[src/rtl/slt_sort_sequencer.sv]
// slt_sort_sequencer: buffers DEPTH signed words, bubble-sorts them ascending
// with one shared signed less-than per clock, then streams them out.
// Ports:
//   clk, rst                      clock, synchronous active-high reset
//   in_valid/in_ready/in_data     input word handshake (accepted in LOAD)
//   out_valid/out_ready/out_data  sorted output handshake, smallest first
//   out_last                      marks the final word of a batch
//   busy                          high while sorting or draining
module slt_sort_sequencer #(
  parameter int DATA_W = 64,
  parameter int DEPTH  = 4
) (
  input  logic              clk,
  input  logic              rst,
  input  logic              in_valid,
  output logic              in_ready,
  input  logic [DATA_W-1:0] in_data,
  output logic              out_valid,
  input  logic              out_ready,
  output logic [DATA_W-1:0] out_data,
  output logic              out_last,
  output logic              busy
);

  localparam int CW = $clog2(DEPTH);
  localparam logic [CW-1:0] LAST = CW'(DEPTH - 1);
  localparam logic [CW-1:0] PMAX = CW'(DEPTH - 2);

  // SETTLE is one cycle between the final compare and the first output
  // word; it counts as part of the busy drain span.
  typedef enum logic [1:0] {
    LOAD,
    SORT,
    SETTLE,
    DRAIN
  } state_t;

  state_t state, state_nx;

  logic [DATA_W-1:0] mem [DEPTH];
  logic [CW-1:0] wr_cnt;
  logic [CW-1:0] rd_cnt;
  logic [CW-1:0] idx;
  logic [CW-1:0] pass;
  logic          swapped;

  logic [CW-1:0] idx1;
  logic [CW-1:0] idx_end;
  logic          lt;
  logic          acc;
  logic          pass_end;
  logic          sort_done;
  logic          rd_hs;
  logic          rd_last;

  assign idx1    = idx + CW'(1);
  assign idx_end = PMAX - pass;
  assign lt      = $signed(mem[idx1]) < $signed(mem[idx]);
  assign acc     = in_valid && in_ready;
  assign pass_end = !(idx < idx_end);
  // Early exit must see this cycle's compare too, not only earlier swaps.
  assign sort_done = pass_end &&
                     (!(swapped || lt) || pass == PMAX);
  assign rd_hs   = out_valid && out_ready;
  assign rd_last = rd_hs && out_last;

  always_ff @(posedge clk) begin
    if (rst) state <= LOAD;
    else     state <= state_nx;
  end

  always_comb begin
    state_nx = state;
    unique case (state)
      LOAD:   if (acc && wr_cnt == LAST) state_nx = SORT;
      SORT:   if (sort_done) state_nx = SETTLE;
      SETTLE: state_nx = DRAIN;
      DRAIN:  if (rd_last) state_nx = LOAD;
      default: state_nx = LOAD;
    endcase
  end

  always_comb begin
    in_ready  = (state == LOAD) && !rst;
    busy      = (state == SORT) || (state == SETTLE) ||
                (state == DRAIN);
    out_valid = (state == DRAIN);
    out_data  = '0;
    out_last  = 1'b0;
    if (state == DRAIN) begin
      out_data = mem[rd_cnt];
      out_last = (rd_cnt == LAST);
    end
  end

  always_ff @(posedge clk) begin
    if (rst) begin
      wr_cnt  <= '0;
      rd_cnt  <= '0;
      idx     <= '0;
      pass    <= '0;
      swapped <= 1'b0;
      for (int i = 0; i < DEPTH; i++) mem[i] <= '0;
    end else begin
      unique case (state)
        LOAD: begin
          if (acc) begin
            mem[wr_cnt] <= in_data;
            if (wr_cnt == LAST) begin
              wr_cnt  <= '0;
              pass    <= '0;
              idx     <= '0;
              swapped <= 1'b0;
            end else begin
              wr_cnt <= wr_cnt + CW'(1);
            end
          end
        end
        SORT: begin
          if (lt) begin
            mem[idx]  <= mem[idx1];
            mem[idx1] <= mem[idx];
          end
          if (!pass_end) begin
            idx     <= idx1;
            swapped <= swapped || lt;
          end else if (!sort_done) begin
            pass    <= pass + CW'(1);
            idx     <= '0;
            swapped <= 1'b0;
          end
        end
        DRAIN: begin
          if (rd_hs) begin
            if (rd_last) rd_cnt <= '0;
            else         rd_cnt <= rd_cnt + CW'(1);
          end
        end
        default: ;
      endcase
    end
  end

endmodule

[config.mk]
export PLATFORM = ihp-sg13g2
export DESIGN_NAME = slt_sort_sequencer
export DESIGN_NICKNAME = d
export VERILOG_FILES = /design/src/rtl/slt_sort_sequencer.sv
export SDC_FILE = /design/constraint.sdc
export NUM_CORES = 1
export LEC_CHECK = 0
export BUFFER_PORTS_ARGS = -buffer_cell sg13g2_buf_2
export CORE_MARGIN = 22
export CORE_UTILIZATION = 62
export CTS_CLUSTER_SIZE = 5
export DETAILED_ROUTE_END_ITERATION = 7
export PLACE_DENSITY = 0.83
export SYNTH_ARGS = -nofsm -noshare
export SYNTH_HDL_FRONTEND = slang
export SYNTH_SLANG_ARGS = --single-unit
export TNS_END_PERCENT = 10
[constraint.sdc]
create_clock -name clk -period 2.75 [get_ports clk]
set_clock_uncertainty 0.15 [all_clocks]
set_input_delay 0.6875 -clock clk [delete_from_list [all_inputs] [get_ports clk]]
set_output_delay 0.6875 -clock clk [all_outputs]
set_load 0.05 [all_outputs]
==> results of run 1 <==
-- kinds of logic (layout without fill, tap and decap cells) --
group                     count (synthesis)  in the layout  synth area share
buffers and inverters                   333            780             0.110
and+or+nand+nor                         554            554             0.128
muxes                                   192            192             0.199
xor gates and xnor gates                 24             24           0.00950
DFF                                     271            271             0.362
other                                     1            271          0.000198
AOI/OAI and AO/OA                       644            644             0.191
-- worst paths after layout --
kind / from / to / slack, ps / cells past startpoint
worst min-delay path: pass[1]$_SDFFE_PP0P_ / pass[1]$_SDFFE_PP0P_ / 190 / 2
worst max-delay path: idx[1]$_SDFFE_PP0P_ / mem[3][18]$_DFFE_PP_ / -350 / 21
worst max register to register: idx[1]$_SDFFE_PP0P_ / mem[3][18]$_DFFE_PP_ / -350 / 21
worst min register to register: pass[1]$_SDFFE_PP0P_ / pass[1]$_SDFFE_PP0P_ / 190 / 2
-- final cells by class --
type,instances,area [sq um]
Sequential cell,271,13300
Clock buffer,66,2780
Inverter,34,187
Fill cell,1953,12100
Tie cell,271,1970
Timing Repair Buffer,679,8980
Clock inverter,1,5.44
Multi-Input combinational cell,1414,19500
-- worst min-delay path, stage by stage (launching register included) --
cell	delay [ps]
dfrbpq_1	200
o21ai_1	50
a21oi_1	50
-- routing by layer --
layer	routed length (microns)	up-vias
Metal3	42200	2050
Metal5	237	-
Metal2	50600	9843
Metal4	16200	47
Metal1	-	8875
-- what timing repair did --
item                                    in CTS  in global routing
gates resized for setup                    104                 93
endpoints found under the setup margin     258                262
setup buffers                               30                 48
pin swaps                                   70                 73
-- through the flow --
stage / std cells / power [W] / cell area, sq um / hold slack, ps
final: 2736 / 0.0174 / 46700 / 187
after floorplan: 2289 / 0.00984 / 38700 / 149
after global placement: 2592 / 0.0113 / 41600 / 163
after detailed placement: 2593 / 0.0114 / 41600 / 177
after CTS: 2690 / 0.0165 / 45500 / 185
after global routing: 2736 / 0.0177 / 46700 / 199
-- registers in the layout, summed over array words and instances, names as in the netlist, named ones only --
| register | cells |
|---|---|
| swapped | 1 |
| idx | 2 |
| rd_cnt | 2 |
| state | 2 |
| wr_cnt | 2 |
| mem | 256 |
| pass | 2 |
-- synth_stat cells, drive strengths merged, types with 16 or more instances --
cell,number,share of area
buf,299,0.11
nand2,278,0.055
o21ai,275,0.068
dfrbpq,271,0.36
a21o,260,0.090
mux4,192,0.20
and2,69,0.017
a22oi,68,0.020
nand2b,53,0.013
nor2b,45,0.011
inv,34,0.0050
nor2,32,0.0064
a21oi,26,0.0067
nor4,18,0.0071
nor3,17,0.0050
xor2,16,0.0063
-- power groups by stage --
| stage | clock network [W] | logic [W] | registers (W) |
|---|---|---|---|
| CTS | 0.00463 | 0.00570 | 0.00615 |
| global placement | 0 | 0.00512 | 0.00615 |
| finish | 0.00469 | 0.00652 | 0.00619 |
| floorplan | 0 | 0.00377 | 0.00607 |
| global route | 0.00480 | 0.00673 | 0.00622 |
| detailed placement | 0 | 0.00524 | 0.00618 |
==> results.cfg, run 1 <==
[run_status]
status = finished with violations
violations = setup timing

[clock_network]
clockBufferDepth = 3
cts_tree = built
htree_levels = 3
clk_pin_slew_ps = 30
cts_sinks = 271
hold_buffers = 0
clock_latency_ps = 340
numCtsBuffers = 64
clockRootBuffer = buf_8

[sta]
max_freq_ghz = 0.323
fin_crit_ps = 3100
timing.setup.tns_ps = -73890
finalHoldViolations = 0
finalSetupViolCount = 262
setup_slack_ps = -346
drv_slew = 0
slew-limit-headroom = 0.826
tightestPinTransition_ps = 437
rsz0062_at_grt = true
drv_fanout = 0
fin_crit_sh = 1.13

[run]
max_cap_viol_count = 0

[worst_setup_path]
cp_data_required_time_ps = 2810
crit_family = buffers and inverters
cp_num_buf_inv = 11
path_class = reg2reg
arrival_ps = 3160
path_cells = buf_16, buf_8, mux4_1, buf_2, inv_2, a221oi_1, nand4_1, buf_4, buf_1, nor4_2, o21ai_1, o21ai_1, buf_1, nor3_2, a221oi_1, buf_2, buf_2, buf_8, buf_16, o21ai_1, a21o_1
slowest_stage = dfrbpq_2
crit_path_end_kind = register
max_stage_delay_ps = 230
critPathLaunchType = register
crit_fanout = 8

[pwr]
switching_share = 0.277
p_int_w = 0.0126
combPwrFrac = 0.374
powerDensity_mw_per_mm2 = 373
peakVddDrop_mv = 6.38
p_leak_nw = 1230
clock_power_share = 0.270
pwr-share-seq = 0.356
p_switching_w = 0.00482

[cells_and_area]
nets = 2803
antennaDiodeCount = 0
final_common_cell = nand2_1
areaGrowthSynthToFinish_pct = 27.3
most-common-layout-cells = 277 x nand2_1, 275 x o21ai_1, 271 x tiehi
finish.utilization = 0.795
drive_above_1_share = 0.190

[routing]
ant_nets = 0
drc = 0
routed_wirelength_microns = 109000
vias = 20800
first_pass_iters = 5
wl_per_cell_microns = 39.9
vias_per_cell = 7.61
dr.first_iter.drc_count = 2267

[yosys]
synthCells = 2019
syn-cell-area_sq_mm = 0.0367
synth_flop_cell = dfrbpq_1
syn_avg_cell_area_sq_um = 18.2
synth_seq_cells = 271
ys.warnings.count = 1
ys_types = 35
seq_area_frac_synth = 0.362

[global_routing]
grt_start_max_net_pins = 9
grt_pass1_wl_microns = 149000
busiest_layer = Metal2
overflow = 0
grt_use_metal4 = 0.0253
grt.total_usage = 0.157
use_metal2 = 0.407
grt_pass1_vias = 19100
grt_util_metal3 = 0.218
grt_antenna_before_repair = 0

[floorplan]
core_area_sq_mm = 0.0588
chipHeight_microns = 287
fp.dieW_microns = 287
io_pins = 136
dieArea_sq_mm = 0.0825
start_util = 0.624
tap_cells = 0
row_count = 64

[placement]
dp_hpwl_microns = 70200
numPortBuffers = 135
place.gp.congestion = 0.521
preCtsSetupSlack_ps = -277

[min_path]
hold_class = reg2reg
Note: power is estimated with default switching activity, not from simulation.
==> run 2: changes to the inputs <==
--- a/config.mk
+++ b/config.mk
@@ -5,9 +5,10 @@
 export SDC_FILE = /design/constraint.sdc
 export NUM_CORES = 1
 export LEC_CHECK = 0
+export ABC_AREA = 1
 export BUFFER_PORTS_ARGS = -buffer_cell sg13g2_buf_2
 export CORE_MARGIN = 22
-export CORE_UTILIZATION = 62
+export CORE_UTILIZATION = 63
 export CTS_CLUSTER_SIZE = 5
 export DETAILED_ROUTE_END_ITERATION = 7
 export PLACE_DENSITY = 0.83
==> run 2 against run 1 <==
Net effect: the run still ends with setup timing unresolved; die area increased by 9.7%; register-to-register slack got worse by 490 ps; highest routed layer unchanged; count of clock-buffer cells in the layout unchanged; combinational power decreased by 27%.
==> results.cfg, run 2 <==
[routing]
wl_per_cell_microns = 37.8
drc = 0
vias = 33900
vias_per_cell = 7.60
ant_nets = 0
dr.first_iter.drc_count = 5541
first_pass_iters = 6
routed_wirelength_microns = 169000

[min_path]
whs_path_depth = 2
hold_class = reg2reg

[pwr]
finalPower_w = 0.0158
p_leak_nw = 1220
clock_power_share = 0.305
p_int_w = 0.0112
powerDensity_mw_per_mm2 = 285
peakVddDrop_mv = 13.5
switching_share = 0.294
combPwrFrac = 0.301
pwr-share-seq = 0.395
p_switching_w = 0.00465

[yosys]
synthCells = 3380
synth_flop_cell = dfrbpq_1
synth_top_area_frac = 0.320
ys_top_cells_by_count = 774 x nand2_1, 537 x a21oi_1, 426 x nor2_1
syn-cell-area_sq_mm = 0.0415
ys.warnings.count = 1
ys_types = 38
synth_seq_cells = 271
synth_area_leaders = dfrbpq_1 32%, nand2_1 14%, a21oi_1 12%, nor2_1 7.4%, o21ai_1 5.7%
synth_most_common_cell = nand2_1
synth_area_leader_cell = dfrbpq_1
seq_area_frac_synth = 0.320
syn_avg_cell_area_sq_um = 12.3

[global_routing]
grt_start_max_net_pins = 9
overflow = 0
grt_antenna_before_repair = 0
grt_pass1_vias = 29200
grt_pass1_wl_microns = 221000
grt.total_usage = 0.212

[run]
max_cap_viol_count = 0

[clock_network]
htree_levels = 3
cts_sinks = 271
cts_tree = built
clk_pin_slew_ps = 30
clockBufferDepth = 3
hold_buffers = 0
clockRootBuffer = buf_8
clock_latency_ps = 360
numCtsBuffers = 64

[placement]
place.gp.congestion = 0.554
place_area_sq_mm = 0.0490
place_inst = 4260
numPortBuffers = 135
dp_hpwl_microns = 94700

[sta]
fin_crit_ps = 3590
finalHoldViolations = 0
finalSetupViolCount = 265
max_freq_ghz = 0.279
tightestPinTransition_ps = 367
drv_fanout = 0
drv_slew = 0
setup_slack_ps = -835
slew-limit-headroom = 0.854
rsz0062_at_grt = true
fin_crit_sh = 1.30

[floorplan]
core_area_sq_mm = 0.0649
chipHeight_microns = 301
tap_cells = 0
start_util = 0.640
row_count = 67
dieArea_sq_mm = 0.0905
io_pins = 136
fp.dieW_microns = 301

[worst_setup_path]
max_stage_delay_ps = 230
cp_data_required_time_ps = 2830
crit_fanout = 8
worst_path_most_repeated_cell = nand2_2
crit_path_end_kind = register
path_class = reg2reg
critPathLaunchType = register
crit_cells = 33
reg2regPathDepth = 33
crit_family = simple AND/OR/NAND/NOR gates
slowest_stage = dfrbpq_2
cp_num_buf_inv = 11
arrival_ps = 3660

[cells_and_area]
nets = 4531
areaGrowthSynthToFinish_pct = 33.5
most-common-layout-cells = 672 x nand2_1, 531 x buf_1, 501 x a21oi_1
final_common_cell = nand2_1
fin_cells = 4464
drive_above_1_share = 0.204
fillers = 1888
finish.utilization = 0.854
antennaDiodeCount = 0
finalInstanceArea_sq_mm = 0.0555
top_register = mem
largest_reg_flops = 256

[run_status]
violations = setup timing
status = finished with violations
run 2: power by group through the flow:
stage	clock network, W	registers [W]	logic [W]
6_report	0.00482	0.00624	0.00476
5_1_grt	0.00489	0.00625	0.00485
4_1_cts	0.00465	0.00618	0.00396
3_5_place_dp	0	0.00622	0.00347
3_3_place_gp	0	0.00620	0.00335
2_1_floorplan	0	0.00609	0.00232
run 2: through the flow:
step	hold WS (ps)	TNS [ps]	setup WS, ps
floorplan	120	0	240
global placement	131	-61040	-316
detailed placement	133	-111040	-497
CTS	141	-23570	-154
global route	164	-201420	-862
finish	145	-193080	-835
run 2: cell families after synthesis:
family | count (synthesis) | share of synthesized area
AO/OA/AOI/OAI | 917 | 0.207
flip-flops | 271 | 0.320
AND/OR/NAND/NOR | 1674 | 0.322
XOR/XNOR | 4 | 0.00140
buffers and inverters | 513 | 0.150
other | 1 | 0.000175
run 2: worst register-to-register path, delay by kind of cell (launching register included):
family	cells	stage delay (ps)
DFF	1	230
AOI/OAI and AO/OA	2	250
buffers and inverters	11	1040
and+or+nand+nor	20	1750
run 2: per-layer routing:
layer | global-route usage | wire length (microns)
Metal5 | 0.00103 | 4430
Metal4 | 0.0875 | 43000
Metal3 | 0.294 | 60600
Metal2 | 0.494 | 60800
run 2: area by class of cell:
class,instances,area [sq um],share of cell area
multi-input combinational,2595,22800,0.412
timing repair buffer,1045,13300,0.240
sequential,271,13300,0.240
clock buffer,66,2780,0.0501
tie,271,1970,0.0355
inverter,215,1280,0.0230
clock inverter,1,5.44,0.0000981
run 2: timing repair:
action / in CTS / in global routing
setup buffers: 120 / 30
gates resized for setup: 258 / 129
endpoints found under the setup margin: 265 / 300
pin swaps: 82 / 37
run 2: final timing paths:
path,start,endpoint,slack [ps]
max,idx[0]$_SDFFE_PP0P_,mem[0][42]$_DFFE_PP_,-840
min,mem[2][30]$_DFFE_PP_,mem[2][30]$_DFFE_PP_,140
max reg2reg,idx[0]$_SDFFE_PP0P_,mem[0][42]$_DFFE_PP_,-840
min reg2reg,mem[2][30]$_DFFE_PP_,mem[2][30]$_DFFE_PP_,140
